==> config.mk <==
export PLATFORM = asap7
export DESIGN_NAME = rr_arbiter8
export DESIGN_NICKNAME = d
export VERILOG_FILES = /design/src/rtl/rr_arbiter8_pkg.sv /design/src/rtl/rr_pick8.sv /design/src/rtl/rr_arbiter8.sv
export SDC_FILE = /design/constraint.sdc
export NUM_CORES = 1
export LEC_CHECK = 0
export BUFFER_PORTS_ARGS = -buffer_cell BUFx2_ASAP7_75t_R
export CAP_MARGIN = 0
export CORE_MARGIN = 1.2
export CORE_UTILIZATION = 54
export CORNER = BC
export DETAILED_ROUTE_END_ITERATION = 16
export PLACE_DENSITY = 0.78
export SYNTH_ARGS = -nofsm -noshare
export SYNTH_HDL_FRONTEND = slang
export SYNTH_SLANG_ARGS = --single-unit
==> constraint.sdc <==
# times in ps, capacitances in fF
create_clock -name clk -period 321 [get_ports clk]
set_input_delay 16.05 -clock clk [delete_from_list [all_inputs] [get_ports clk]]
set_output_delay 16.05 -clock clk [all_outputs]
set_load 5 [all_outputs]
==> src/rtl/rr_arbiter8_pkg.sv <==
// Shared definitions for the 8-way round-robin arbiter.
//   N_REQ            : number of requesters
//   PTR_W            : width of the round-robin pointer / owner index
//   HOLD_MAX_DEFAULT : default maximum grant hold time in cycles
//   state_t          : arbiter FSM state encoding
package rr_arbiter8_pkg;

    localparam int unsigned N_REQ            = 8;
    localparam int unsigned PTR_W            = 3;
    localparam int unsigned HOLD_MAX_DEFAULT = 15;

    typedef enum logic {
        IDLE  = 1'b0,
        GRANT = 1'b1
    } state_t;

endpackage

==> src/rtl/rr_pick8.sv <==
// Combinational round-robin pick: first set request bit searching upward
// from ptr, wrapping 7 -> 0.
//   req      [7:0] in  : request lines
//   ptr      [2:0] in  : highest-priority position for this search
//   pick     [7:0] out : one-hot winner, 0 when req == 0
//   pick_idx [2:0] out : index of the winner (meaningless when req == 0)
module rr_pick8
    import rr_arbiter8_pkg::*;
(
    input  logic [N_REQ-1:0] req,
    input  logic [PTR_W-1:0] ptr,
    output logic [N_REQ-1:0] pick,
    output logic [PTR_W-1:0] pick_idx
);

    logic [N_REQ-1:0] rot;
    logic [PTR_W-1:0] first;
    logic             found;

    always_comb begin
        // Rotate so that bit ptr lands at position 0: rot[j] = req[(j+ptr) mod 8].
        rot   = N_REQ'({req, req} >> ptr);
        found = |rot;
        first = '0;
        // Descending scan so the lowest set bit is the last one written.
        for (int unsigned i = N_REQ; i > 0; i--) begin
            if (rot[i-1]) begin
                first = PTR_W'(i - 1);
            end
        end
        // Un-rotate; 3-bit addition wraps modulo 8.
        pick_idx = first + ptr;
        pick     = found ? (N_REQ'(1) << pick_idx) : '0;
    end

endmodule

==> src/rtl/rr_arbiter8.sv <==
// Eight-way round-robin arbiter with bounded hold time. Produces a registered
// one-hot (or zero) grant suitable for driving an 8-to-3 priority encoder.
//   HOLD_MAX       : maximum cycles a grant may be held (1..255)
//   CNT_W          : hold-counter width, 2**CNT_W > HOLD_MAX
//   clk      in    : clock, rising edge
//   rst      in    : asynchronous active-high reset
//   req  [7:0] in  : request lines
//   done     in    : owner releases grant (sampled only while granted)
//   grant[7:0] out : registered one-hot grant or 0
//   valid    out   : grant is non-zero
//   timeout  out   : one-cycle pulse after a forced (hold-limit) release
module rr_arbiter8
    import rr_arbiter8_pkg::*;
#(
    parameter int unsigned HOLD_MAX = HOLD_MAX_DEFAULT,
    parameter int unsigned CNT_W    = 8
)
(
    input  logic             clk,
    input  logic             rst,
    input  logic [N_REQ-1:0] req,
    input  logic             done,
    output logic [N_REQ-1:0] grant,
    output logic             valid,
    output logic             timeout
);

    state_t           state_q, state_d;
    logic [N_REQ-1:0] grant_q, grant_d;
    logic             valid_q, valid_d;
    logic             timeout_q, timeout_d;
    logic [PTR_W-1:0] ptr_q, ptr_d;
    logic [PTR_W-1:0] owner_q, owner_d;
    logic [CNT_W-1:0] cnt_q, cnt_d;

    logic [N_REQ-1:0] pick;
    logic [PTR_W-1:0] pick_idx;
    logic             rel_done, rel_drop, rel_hold;

    rr_pick8 u_pick (
        .req      (req),
        .ptr      (ptr_q),
        .pick     (pick),
        .pick_idx (pick_idx)
    );

    always_ff @(posedge clk or posedge rst) begin
        if (rst) begin
            state_q   <= IDLE;
            grant_q   <= '0;
            valid_q   <= 1'b0;
            timeout_q <= 1'b0;
            ptr_q     <= '0;
            owner_q   <= '0;
            cnt_q     <= '0;
        end else begin
            state_q   <= state_d;
            grant_q   <= grant_d;
            valid_q   <= valid_d;
            timeout_q <= timeout_d;
            ptr_q     <= ptr_d;
            owner_q   <= owner_d;
            cnt_q     <= cnt_d;
        end
    end

    always_comb begin
        state_d   = state_q;
        grant_d   = grant_q;
        valid_d   = valid_q;
        timeout_d = 1'b0;
        ptr_d     = ptr_q;
        owner_d   = owner_q;
        cnt_d     = cnt_q;
        rel_done  = 1'b0;
        rel_drop  = 1'b0;
        rel_hold  = 1'b0;

        case (state_q)
            IDLE: begin
                if (|req) begin
                    grant_d = pick;
                    valid_d = 1'b1;
                    owner_d = pick_idx;
                    cnt_d   = '0;
                    state_d = GRANT;
                end
            end
            GRANT: begin
                rel_done = done;
                rel_drop = ~req[owner_q];
                rel_hold = (cnt_q == CNT_W'(HOLD_MAX - 1));
                if (rel_done || rel_drop || rel_hold) begin
                    grant_d   = '0;
                    valid_d   = 1'b0;
                    ptr_d     = owner_q + PTR_W'(1);
                    state_d   = IDLE;
                    // Only a purely hold-limit release is reported as a timeout.
                    timeout_d = rel_hold & ~rel_done & ~rel_drop;
                end else begin
                    cnt_d = cnt_q + CNT_W'(1);
                end
            end
            default: begin
                state_d = IDLE;
                grant_d = '0;
                valid_d = 1'b0;
            end
        endcase
    end

    assign grant   = grant_q;
    assign valid   = valid_q;
    assign timeout = timeout_q;

endmodule

Word level (Yosys, flattened, before mapping). Cells that the tools add are included.

Add/subtract/negate cells: 3. Order comparisons: 1. Equal/unequal tests: 4. Shift-type cells: 2. Muxes and demuxes: 25. Bitwise operators: 5. Reduce and logical (&&, ||, !) cells: 8.

Operator list (number): $mux 8 (5); $pmux 8 s2 (2); $mux 3 (8); $reduce_or 8->1 (2); $shr 16x3->8 (1); $add 8x1->8 const B (1); $eq 8x4->1 const B (1); $reduce_and 2->1 (4); $shl 1x3->8 const A (1); $mux 1 (7); $lt 3x4->1 const B (1); $ne 2x2->1 const B (2); $pmux 1 s2 (2); $add 3x1->3 const B (1); $add 3x3->3 (1); $bmux 1 s3 (1); $not 1->1 (3); $and 1x1->1 (2); $logic_or 1x1->1 (2); $ne 2x1->1 const B (1).

Register bits after elaboration: 25. Bits of input ports: 11. Output and inout port bits: 10.

Longest topological paths before layout. Gate-level depths: netlist (run 1).

Depth after elaboration: 14. Gate-level depth with buffers: 14. Depth with buffers taken out: 11.

Modules after synthesis. From an unflattened synthesis (run 1), not the netlist that was laid out.

Cell total of the unflattened synthesis: 283. Area total of the unflattened synthesis: 34.671 um2.

By module, submodules not included: rr_arbiter8 (instances 1, cells an instance 159, area each 22.234 um2); rr_pick8 (instances 1, cells an instance 124, area each 12.437 um2).

Worst setup path before layout (run 1). OpenSTA, ideal clock, no wires.

Kind: reg2reg. Start: register ptr_q[1]. End: register grant_q[1] (netlist: grant[1]). Library setup time: 15.0 ps. Data arrival time: 321.0 ps. Required time: 306.0 ps. Path slack: -15.0 ps. Stages on the path, launching flop included: 14. Path through: DFFASRHQNx1 BUFx6f BUFx12f NAND2x2 OA211x2 OA21x2 AO222x2 AO32x1 OR2x2 FAx1 XOR2x2 XNOR2x2 INVx1 AO32x1.

Word-level cells in the longest chain between the ends: 14.

Ends and longest elaborated chain: start: declaration (RTL line rr_arbiter8.sv:32) `logic [PTR_W-1:0] ptr_q, ptr_d;`; start signal: assignment (RTL line rr_arbiter8.sv:61) `ptr_q <= ptr_d;`; $shr 16x3->8 (RTL line rr_pick8.sv:22) `rot = N_REQ'({req, req} >> ptr);`; $mux 3 (8 in a row) (RTL line rr_pick8.sv:27) `if (rot[i-1]) begin`; $add 3x3->3 (RTL line rr_pick8.sv:32) `pick_idx = first + ptr;`; $shl 1x3->8 (RTL line rr_pick8.sv:33) `pick = found ? (N_REQ'(1) << pick_idx) : '0;`; $mux 8 * (RTL line rr_pick8.sv:33); $mux 8 * (RTL line rr_arbiter8.sv:81) `if (|req) begin`; $pmux 8 s2 * (RTL line rr_arbiter8.sv:79) `case (state_q)`; end signal: assignment (RTL line rr_arbiter8.sv:58) `grant_q <= grant_d;`; end: declaration (RTL line rr_arbiter8.sv:29) `logic [N_REQ-1:0] grant_q, grant_d;`.

Mark *: on every way between the ends. The rest lies on a longest branch, timed or not. The select of a mux whose other input is x is not followed. A chain may end at the register's enable or synchronous reset.

Worst setup path in the final report (run 1).
Start: register ptr_q[1]. End: register grant_q[0] (netlist: grant[0]).

The elaborated chain is that of the path after synthesis.

==> summary.md, run 1 <==
| Metric | Value |
|---|---|
| Syn avg cell area | `between 0.1 and 0.15 um2` |
| Adder-Cell Fraction of Synth Area | `0.651%` |
| DP Wirelength | `449 um` |
| Root buf cell | `BUFx2` |
| Area growth, synth to finish | `12.5%` |
| Register clock-pin slew on the reported worst setup and hold paths | `34 ps` |
| Slew @ Worst Pin | `156 ps` |
| Total Routing Usage GR | `6.93%` |
| DRC viols | `0` |
| WL/cell | `1.66 um` |
| Maxcap violations | `0` |
| RSZ-0062 raised after global routing | `yes` |
| Period Utilization, post-route | `99.1%` |
| Nets@finish | `299` |
| Routability cong. | `0.569` |
| Final-report hold violation count | `0` |
| Final Max Slew Viols | `0` |
| Pwr Density | `about 28000 mW/mm2` |
| CTS buffer count | `3` |
| I/O Buffers | `20` |
| Yosys reg bits | `25` |
| # setup viols final | `0` |
| Reg2reg path depth | `12` |
| Routed M3 length | `roughly 280 um` |
| Compound-Gate Fraction of Synth Area | `30.4%` |
| Vias in the first global route | `2100` |
| Inst Count DP | `335` |
| CTS tree | `built` |
| Core box area | `55.1 um2` |
| CP Launch Type | `register` |
| First-pass GRT wire length | `~920 um` |
| Largest net degree at the start of global routing | `26` |
| Worst EP required | `345 ps` |
| Post-Synthesis Cell Area | `31.4 um2` |
| Io pins | `21` |
| Gate Count Post-Synth | `243` |
| Commonest cells after routing, fill and taps aside | `INVx1 (30), DFFASRHQNx1 (25), TIEHIx1 (25)` |
| Cell Rows | `27` |
| M2 Wirelength | `around 220 um` |
| Skew-Pair Late Insertion Delay | `38 ps` |
| Slew margin rel. | `51.4%` |
| Die area | `about 100 um2` |
| Initial DRT Pass Iterations | `4` |
| Initial Utilization | `between 50% and 60%` |
| Placed cell area | `34.9 um2` |
| DR WL M4 | `51 um` |
| Crit Path Class | `reg -> reg` |
| Clk buf depth | `2` |
| GRT Residual Overflow | `0` |
| Final WS setup | `2.86 ps` |
| Die height | `around 10 um` |
| Worst Clk Skew | `~4.2 ps` |
| Post-Route WL | `approximately 560 um` |
| VDD IR max | `0.00611 V` |
| Critical Path AT | `about 340 ps` |
| Simple-gate area share of the yosys netlist | `23.0%` |
| Largest family of logic cells by synthesized area | `compound AO/OA/AOI/OAI gates` |
| Post-Place Worst Slack | `8.55 ps` |
| Critical path endpoint category | `register` |
| Leak pwr | `18.1 nW` |
| Post-route insts no fill | `340` |
| Synth warn | `1` |
| Vias | `~2400` |
| Share of cells above drive strength 1 | `36.7%` |
| TritonCTS sink count | `25` |
| Ant. Diodes | `0` |
| Design area | `35.3 um2` |
| Period minus WS final | `between 300 and 400 ps` |
| Initial DRC Count | `48` |
| Total power | `a little under 0.001 W` |
| Hold Path Class | `in -> async` |
| Die width | `10.0 um` |
| Via/cell ratio | `around 7.0` |
| Sequential share of the synthesized area | `30.2%` |
| H-tree levels | `1` |
| F_max | `3.14 GHz` |
| Xor and xnor fraction of the mapped netlist area | `between 5 and 6%` |
| Worst Path Max Fanout | `13` |
| Final setup TNS | `0 ps` |
| Antenna Nets Post-Route | `0` |
| Commonest non-fill, non-tap cell in the layout | `INVx1` |
| Status | `finished clean` |
| Count of cell types in the netlist | `35` |
cell type report:
class	instances	area [um2]
fill	323	19.8
multi-input combinational	168	18.8
inverter	32	1.47
clock inverter	1	0.0875
tap	54	1.57
clock buffer	3	0.219
timing repair buffer	32	2.61
tie	25	1.09
sequential	25	9.48
cell usage after synthesis:
library cell | count | area share, %
NAND2x1 | 10 | 2.8
AND5x1 | 1 | 0.37
AND2x2 | 16 | 4.5
OAI22x1 | 4 | 1.9
INVx4 | 1 | 0.28
AO211x2 | 5 | 3.7
AO32x1 | 7 | 2.6
TIEHIx1 | 1 | 0.14
BUFx3 | 4 | 1.1
BUFx2 | 10 | 2.3
AND4x1 | 3 | 0.98
OR3x1 | 20 | 5.6
AOI21x1 | 4 | 1.5
OR2x2 | 10 | 2.8
AO21x1 | 10 | 2.8
OR4x1 | 2 | 0.65
NAND2x2 | 2 | 0.93
AO222x2 | 1 | 0.56
XOR2x2 | 2 | 1.0
FAx1 | 1 | 0.65
OA211x2 | 14 | 5.2
BUFx12f | 1 | 0.84
OAI21x1 | 11 | 4.1
OA21x2 | 9 | 2.9
XNOR2x1 | 2 | 1.1
DFFASRHQNx1 | 25 | 30
INVx1 | 31 | 4.3
NOR2x1 | 8 | 2.2
AO221x1 | 1 | 0.46
AO22x1 | 6 | 2.5
XNOR2x2 | 7 | 3.6
AND3x2 | 1 | 0.33
AND3x1 | 7 | 2.0
AOI211x1 | 4 | 2.2
BUFx6f | 2 | 0.93
registers in the layout, indices dropped and copies added, names as in the netlist:
name and count:
grant 8, cnt_q 8, valid 1, timeout 1, state_q 1, ptr_q 3
owner_q 3
final timing paths:
path / slack (ps) / startpoint / end
worst max-delay path: 3 / ptr_q[1]$_DFFE_PP0P_ / grant[0]$_DFFE_PP0P_
worst max register to register: 3 / ptr_q[1]$_DFFE_PP0P_ / grant[0]$_DFFE_PP0P_
min in group clk: 12 / done / timeout$_DFF_PP0_
max in group asynchronous: 282 / rst / ptr_q[0]$_DFFE_PP0P_
worst min register to register: 39 / grant[4]$_DFFE_PP0P_ / grant[4]$_DFFE_PP0P_
worst min-delay path: 9 / rst / cnt_q[3]$_DFFE_PP0P_
cell families after synthesis:
| group | Yosys count |
|---|---|
| adders and majority gates | 1 |
| other | 1 |
| and+or+nand+nor | 80 |
| AOI/OAI and AO/OA | 76 |
| buffers and inverters | 49 |
| DFF | 25 |
| xor gates and xnor gates | 11 |
metal layers:
metal,global-route usage (%),part of all wire [%],vias up
M7,0,0,-
M6,0,0,0
M5,1.39,2.3,0
M4,1.50,9.0,11
M3,13.9,49,144
M2,16.8,39,1315
M1,-,-,903
worst max-delay path, cell delays in order (launching register included):
cell and delay (ps):
DFFASRHQNx1 50, BUFx3 26, NAND2x2 8, OA211x2 28, OA21x2 17, AO222x2 30, AO32x1 22, OR2x2 19
FAx1 16, XOR2x2 29, XNOR2x2 28, BUFx3 17, OAI22x1 10
report_power, final:
part	switching (W)	leakage, nW	internal, W	total, W
clock network	0.0000382	0.196	0.0000151	0.0000533
registers	0.0000449	2.68	0.000140	0.000185
logic	0.000377	15.3	0.000375	0.000753
timing repair:
item	4_1_cts	5_1_grt
resized for setup	0	1
setup buffers	0	0
endpoints found under the hold margin	1	0
endpoints found under the setup margin	0	5
hold buffers	1	0
stage by stage:
stage               hold slack (ps)  utilization (%)
floorplan                      28.3                -
global placement               38.8             63.4
detailed placement             39.1             63.4
CTS                            11.0             64.0
global route                   11.5             64.1
finish                         8.55             64.1
No activity file was read; power rests on OpenSTA's default activity.
==> run 2, diff against run 1 <==
PLACE_DENSITY = 0.8   (was 0.78)
==> run 2 against run 1 <==
Effect of this change:
- design area rose by 0.45%
- sequential share of layout area fell by 0.12 points
- register-to-register slack got worse by 3 ps
- largest cell class unchanged
- first-iteration DRC count rose by 13%
- critical path depth did not move
- the flow now finishes with violations (negative setup slack)
- wire length rose by 3.7%
- fmax fell by 0.94%
- power rose by 1.6%
- setup slack got worse by 3.0 ps
==> summary.md, run 2 (synthesis results as in run 1) <==
| Metric | Value |
|---|---|
| Status | `complete, but fails checks` |
| Violated checks | `negative setup slack` |
| Largest net degree at the start of global routing | `26 (unchanged)` |
| Final WS setup | `-0.145 ps (-3.01 ps)` |
| Worst Path Max Fanout | `5 (-8)` |
| Pwr Density | `28400 mW/mm2 (+1.2%)` |
| Ant. Diodes | `0 (unchanged)` |
| Register clock-pin slew on the reported worst setup and hold paths | `34 ps (about the same)` |
| Core box area | `55.1 um2 (unchanged)` |
| Total Routing Usage GR | `7.22% (+0.29 points)` |
| Post-layout util | `64.4% (+0.29 points)` |
| Period minus WS final | `321 ps (+3.01 ps)` |
| RSZ-0062 raised after global routing | `yes` |
| Final-report hold violation count | `0 (unchanged)` |
| CTS buffer count | `3 (unchanged)` |
| Area growth, synth to finish | `13.1%` |
| Via/cell ratio | `6.99 (+0.13%)` |
| DRC viols | `0 (unchanged)` |
| Design area | `35.5 um2 (+0.45%)` |
| Post-Route WL | `585 um (+3.7%)` |
| Vias | `2383 (+0.42%)` |
| Vias in the first global route | `2128 (+1.3%)` |
| Clk buf depth | `2 (unchanged)` |
| Die height | `10.0 um (unchanged)` |
| GRT Residual Overflow | `0 (unchanged)` |
| Final setup TNS | `-0.145 ps (-0.145 ps)` |
| DR WL M4 | `50 um (-2.0%)` |
| WL/cell | `1.72 um (+3.4%)` |
| F_max | `3.11 GHz (-0.94%)` |
| Cell Rows | `27 (unchanged)` |
| Slew margin rel. | `50.9% (-0.48 points)` |
| Initial DRT Pass Iterations | `2 (-2)` |
| M2 Wirelength | `223 um (+1.4%)` |
| Initial Utilization | `56.9% (unchanged)` |
| First-pass GRT wire length | `969 um (+5.0%)` |
| Leak pwr | `18.3 nW (+0.86%)` |
| VDD IR max | `0.00568 V (-7.0%)` |
| Commonest non-fill, non-tap cell in the layout | `INVx1` |
| Die area | `100 um2 (unchanged)` |
| Routability cong. | `0.576 (+1.2%)` |
| Worst Clk Skew | `3.32 ps (-0.894 ps)` |
| Maxcap violations | `0 (unchanged)` |
| Slew @ Worst Pin | `157 ps (+1.53 ps)` |
| Die width | `10.0 um (unchanged)` |
| Routed M3 length | `296 um (+6.5%)` |
| H-tree levels | `1 (unchanged)` |
| # setup viols final | `1 (+1)` |
| Initial DRC Count | `54 (+13%)` |
| Critical path endpoint category | `register` |
| Skew-Pair Late Insertion Delay | `38 ps (about the same)` |
| Critical Path AT | `346 ps (+4 ps)` |
| Io pins | `21 (unchanged)` |
| Period Utilization, post-route | `100% (+0.94 points)` |
| DP Wirelength | `451 um (+0.56%)` |
| Placed cell area | `34.9 um2 (about the same)` |
| Commonest cells after routing, fill and taps aside | `INVx1 (30), BUFx2 (25), DFFASRHQNx1 (25), TIEHIx1 (25), OR3x1 (20)` |
| Total power | `0.00101 W (+1.6%)` |
| CTS tree | `built` |
| Antenna Nets Post-Route | `0 (unchanged)` |
| Crit Path Class | `reg -> reg` |
| Root buf cell | `BUFx2` |
| Post-CTS setup buffer count | `0 (unchanged)` |
| Worst EP required | `346 ps (about the same)` |
| Share of cells above drive strength 1 | `37.3% (+0.57 points)` |
| CP Launch Type | `register` |
| Nets@finish | `300 (+0.33%)` |
| Final Max Slew Viols | `0 (unchanged)` |
| Hold Path Class | `in -> reg` |
| I/O Buffers | `20 (unchanged)` |
| TritonCTS sink count | `25 (unchanged)` |
[run 2: cell type report]
class | count | area (um2)
fillers | 317 | 19.6
multi-input cells | 168 | 18.8
flip-flops and latches | 25 | 9.48
repair buffers | 33 | 2.74
well taps | 54 | 1.57
inverters | 32 | 1.49
tie cells | 25 | 1.09
clock buffers | 3 | 0.219
clock inverters | 1 | 0.0875
[run 2: final timing paths]
path / from / endpoint / slack [ps] / cells after the start
setup / recovery: ptr_q[1]$_DFFE_PP0P_ / grant[3]$_DFFE_PP0P_ / -0.1 / 12
min in group asynchronous: rst / grant[0]$_DFFE_PP0P_ / 13 / 2
max in group asynchronous: rst / ptr_q[1]$_DFFE_PP0P_ / 282 / 2
setup reg to reg: ptr_q[1]$_DFFE_PP0P_ / grant[3]$_DFFE_PP0P_ / -0.1 / 12
hold reg to reg: grant[6]$_DFFE_PP0P_ / grant[6]$_DFFE_PP0P_ / 39 / 1
hold / removal: done / timeout$_DFF_PP0_ / 12 / 4
[run 2: what timing repair did]
action / 4_1_cts / 5_1_grt
setup endpoints to repair: 5 / 9
resized for setup: 2 / 2
hold endpoints to repair: 0 / 1
hold buffers: 0 / 1
gates cloned: 1 / 1
[run 2: where the power goes]
group          internal, W  switching, W
Combinational     0.000386      0.000381
Sequential        0.000140     0.0000460
Clock            0.0000151     0.0000383
Total             0.000542      0.000465
[run 2: metal layers]
layer  part of all wire [%]  up-vias  GRT usage, %
M4                      8.5       14          1.79
M6                        0        0             0
M2                       38     1340          17.0
M5                      2.6        0          1.22
M3                       51      124          14.9
M7                        0        -             0
M1                        -      905             -
[run 2: through the flow]
step,cells,hold slack (ps),setup slack (ps)
after floorplan,267,28.3,-5.10
after global placement,334,38.7,6.80
after detailed placement,334,39.3,3.21
after CTS,339,0.592,0.928
after global routing,341,11.7,-8.14
final,341,11.7,-0.145
[run 2: critical path, cell delays in order (launching register included)]
cell,delay [ps]
DFFASRHQNx1,54
BUFx2,23
NAND2x1,10
OA211x2,30
OA21x2,17
AO222x2,29
AO32x1,23
OR2x2,19
FAx1,16
XOR2x2,28
XNOR2x2,28
INVx2,10
AO32x1,19
==> run 3, diff against run 2 <==
PLACE_DENSITY = 0.75   (was 0.8)
==> run 3 against run 2 <==
Effect of this change:
- the run now ends clean
- highest routed layer unchanged
- first-iteration DRC count rose by 1.9%
- critical endpoint is now grant[1]$_DFFE_PP0P_
- power fell by 0.70%
- fmax rose by 0.26%
==> summary.md, run 3 (synthesis results as in run 1) <==
| Metric | Value |
|---|---|
| Status | `finished clean` |
| Largest net degree at the start of global routing | `26 (unchanged)` |
| Vias in the first global route | `2076 (-2.4%)` |
| CTS buffer count | `3 (unchanged)` |
| Commonest non-fill, non-tap cell in the layout | `INVx1` |
| Core box area | `55.1 um2 (unchanged)` |
| Maxcap violations | `0 (unchanged)` |
| GRT Residual Overflow | `0 (unchanged)` |
| Share of cells above drive strength 1 | `37.3% (unchanged)` |
| Hold Path Class | `in -> reg` |
| Leak pwr | `18.3 nW (-0.19%)` |
| Hold depth | `3 (-1)` |
| I/O Buffers | `20 (unchanged)` |
| Die height | `10.0 um (unchanged)` |
| Clock Power Share | `5.3% (about the same)` |
| Ant. Diodes | `0 (unchanged)` |
| Register clock-pin slew on the reported worst setup and hold paths | `31 ps (-2 ps)` |
| Worst EP required | `346 ps (about the same)` |
| Area growth, synth to finish | `13.0% (about the same)` |
| DP Wirelength | `456 um (+1.1%)` |
| CP dominant cell by count | `AO32x1` |
| Psw | `0.000465 W (about the same)` |
| VDD IR max | `0.00638 V (+12%)` |
| CP peak stage delay | `54 ps (about the same)` |
| Final Max Slew Viols | `0 (unchanged)` |
| Post-Route WL | `582 um (-0.51%)` |
| DRC viols | `0 (unchanged)` |
| Vias | `2346 (-1.6%)` |
| Post-Place Worst Slack | `2.21 ps (-0.998 ps)` |
| Initial DRT Pass Iterations | `3 (+1)` |
| RR Endpoint | `grant[1]$_DFFE_PP0P_` |
| Slowest-stage cell, CP | `DFFASRHQNx1` |
| Hold path startpoint | `done` |
| Die area | `100 um2 (unchanged)` |
| Crit Path Class | `reg -> reg` |
| Nets@finish | `300 (unchanged)` |
| Reg2reg setup slack | `0.7 ps (about the same)` |
| Slew margin rel. | `52.3% (+1.4 points)` |
| Die width | `10.0 um (unchanged)` |
| Commonest cells after routing, fill and taps aside | `INVx1 (30), DFFASRHQNx1 (25), TIEHIx1 (25)` |
| Antenna Nets Post-Route | `0 (unchanged)` |
| Initial Utilization | `56.9% (unchanged)` |
| Cell Rows | `27 (unchanged)` |
| Placed cell area | `34.8 um2 (-0.33%)` |
| Gate power share | `76.1% (about the same)` |
| Worst Path Max Fanout | `5 (unchanged)` |
| RSZ-0062 raised after global routing | `yes` |
| H-tree levels | `1 (unchanged)` |
| RR Startpoint | `ptr_q[1]$_DFFE_PP0P_` |
| Slew @ Worst Pin | `153 ps (-4.53 ps)` |
| Worst Clk Skew | `5.39 ps (+2.07 ps)` |
| Hold Slack | `1.74 ps (-9.93 ps)` |
| CP Launch Type | `register` |
| Pwr Density | `28200 mW/mm2 (-0.62%)` |
| Critical path endpoint category | `register` |
| Switch share | `46.5% (+0.29 points)` |
| Initial DRC Count | `55 (+1.9%)` |
| First-pass GRT wire length | `949 um (-2.1%)` |
| Skew-Pair Late Insertion Delay | `39 ps (about the same)` |
| Io pins | `21 (unchanged)` |
| CTS tree | `built` |
| Int Pwr | `0.000535 W (-1.2%)` |
| Period minus WS final | `320 ps (-0.848 ps)` |
| WL/cell | `1.71 um (-0.51%)` |
| Routability cong. | `0.560 (-2.8%)` |
| F_max | `3.12 GHz (+0.26%)` |
| # setup viols final | `0 (-1)` |
| Total power | `0.00100 W (-0.70%)` |
| Final WS setup | `0.703 ps (+0.848 ps)` |
| Clk buf depth | `2 (unchanged)` |
| Reg2reg path depth | `12 (unchanged)` |
| Reg power frac | `18.6% (about the same)` |
| Worst hold path endpoint | `timeout$_DFF_PP0_` |
| Root buf cell | `BUFx2` |
| Total Routing Usage GR | `7.11% (-0.11 points)` |
| Period Utilization, post-route | `99.8% (-0.26 points)` |
| Design area | `35.4 um2 (about the same)` |
| Final-report hold violation count | `0 (unchanged)` |
| TritonCTS sink count | `25 (unchanged)` |
| Crit-path cells | `BUFx3 > NAND2x2 > OA211x2 > OA21x2 > AO222x2 > AO32x1 > OR2x2 > FAx1 > XOR2x2 > XNOR2x2 > INVx3 > AO32x1` |
| Final setup TNS | `0 ps (+0.145 ps)` |
| Critical Path AT | `345 ps (about the same)` |
| Via/cell ratio | `6.88 (-1.6%)` |
-- run 3: power by group through the flow --
stage / Sequential [W] / Clock [W] / Combinational, W
after global placement: 0.000186 / 0 / 0.000736
final: 0.000186 / 0.0000530 / 0.000761
after CTS: 0.000185 / 0.0000539 / 0.000747
after floorplan: 0.000170 / 0 / 0.000681
after detailed placement: 0.000187 / 0 / 0.000742
after global routing: 0.000189 / 0.0000564 / 0.000795
-- run 3: worst max path at each step --
| stage | endpoint | cells after the start | from | slack [ps] |
|---|---|---|---|---|
| after floorplan | grant[1]$_DFFE_PP0P_ | 13 | ptr_q[1]$_DFFE_PP0P_ | -5 |
| after global placement | grant[1]$_DFFE_PP0P_ | 13 | ptr_q[1]$_DFFE_PP0P_ | 8 |
| after global routing | grant[1]$_DFFE_PP0P_ | 12 | ptr_q[1]$_DFFE_PP0P_ | -6 |
| after CTS | grant[1]$_DFFE_PP0P_ | 12 | ptr_q[1]$_DFFE_PP0P_ | 0.2 |
| after detailed placement | grant[1]$_DFFE_PP0P_ | 13 | ptr_q[1]$_DFFE_PP0P_ | 2 |
| final | grant[1]$_DFFE_PP0P_ | 12 | ptr_q[1]$_DFFE_PP0P_ | 0.7 |
-- run 3: repair_timing --
action	CTS	global route
setup endpoints to repair	4	7
setup buffers	0	1
cloned	1	1
hold buffers	0	0
gates resized for setup	1	4
-- run 3: layer usage --
layer  routed length [um]  GRT usage (%)
M5                     14           1.43
M6                      0              0
M4                     46           1.79
M2                    231           17.2
M7                      0              0
M3                    288           14.1
-- run 3: area by class of cell --
cell class | instances | area [um2]
Clock inverter | 1 | 0.0875
Sequential cell | 25 | 9.48
Tap cell | 54 | 1.57
Tie cell | 25 | 1.09
Clock buffer | 3 | 0.219
Inverter | 32 | 1.49
Fill cell | 324 | 19.7
Multi-Input combinational cell | 168 | 18.8
Timing Repair Buffer | 33 | 2.67
-- run 3: worst max-delay path: cells and delay by family (launching register included) --
kind            cells  cell delay [ps]
buf+inv             2               33
compound gates      5              117
fa+ha+maj           1               16
simple gates        2               27
xor+xnor            2               58
flops               1               54
-- run 3: through the flow --
stage          util [%]  cells
6_report           64.3    341
5_1_grt            64.3    341
4_1_cts            63.8    339
3_5_place_dp       63.1    334
3_3_place_gp       63.1    334
2_1_floorplan         -    267
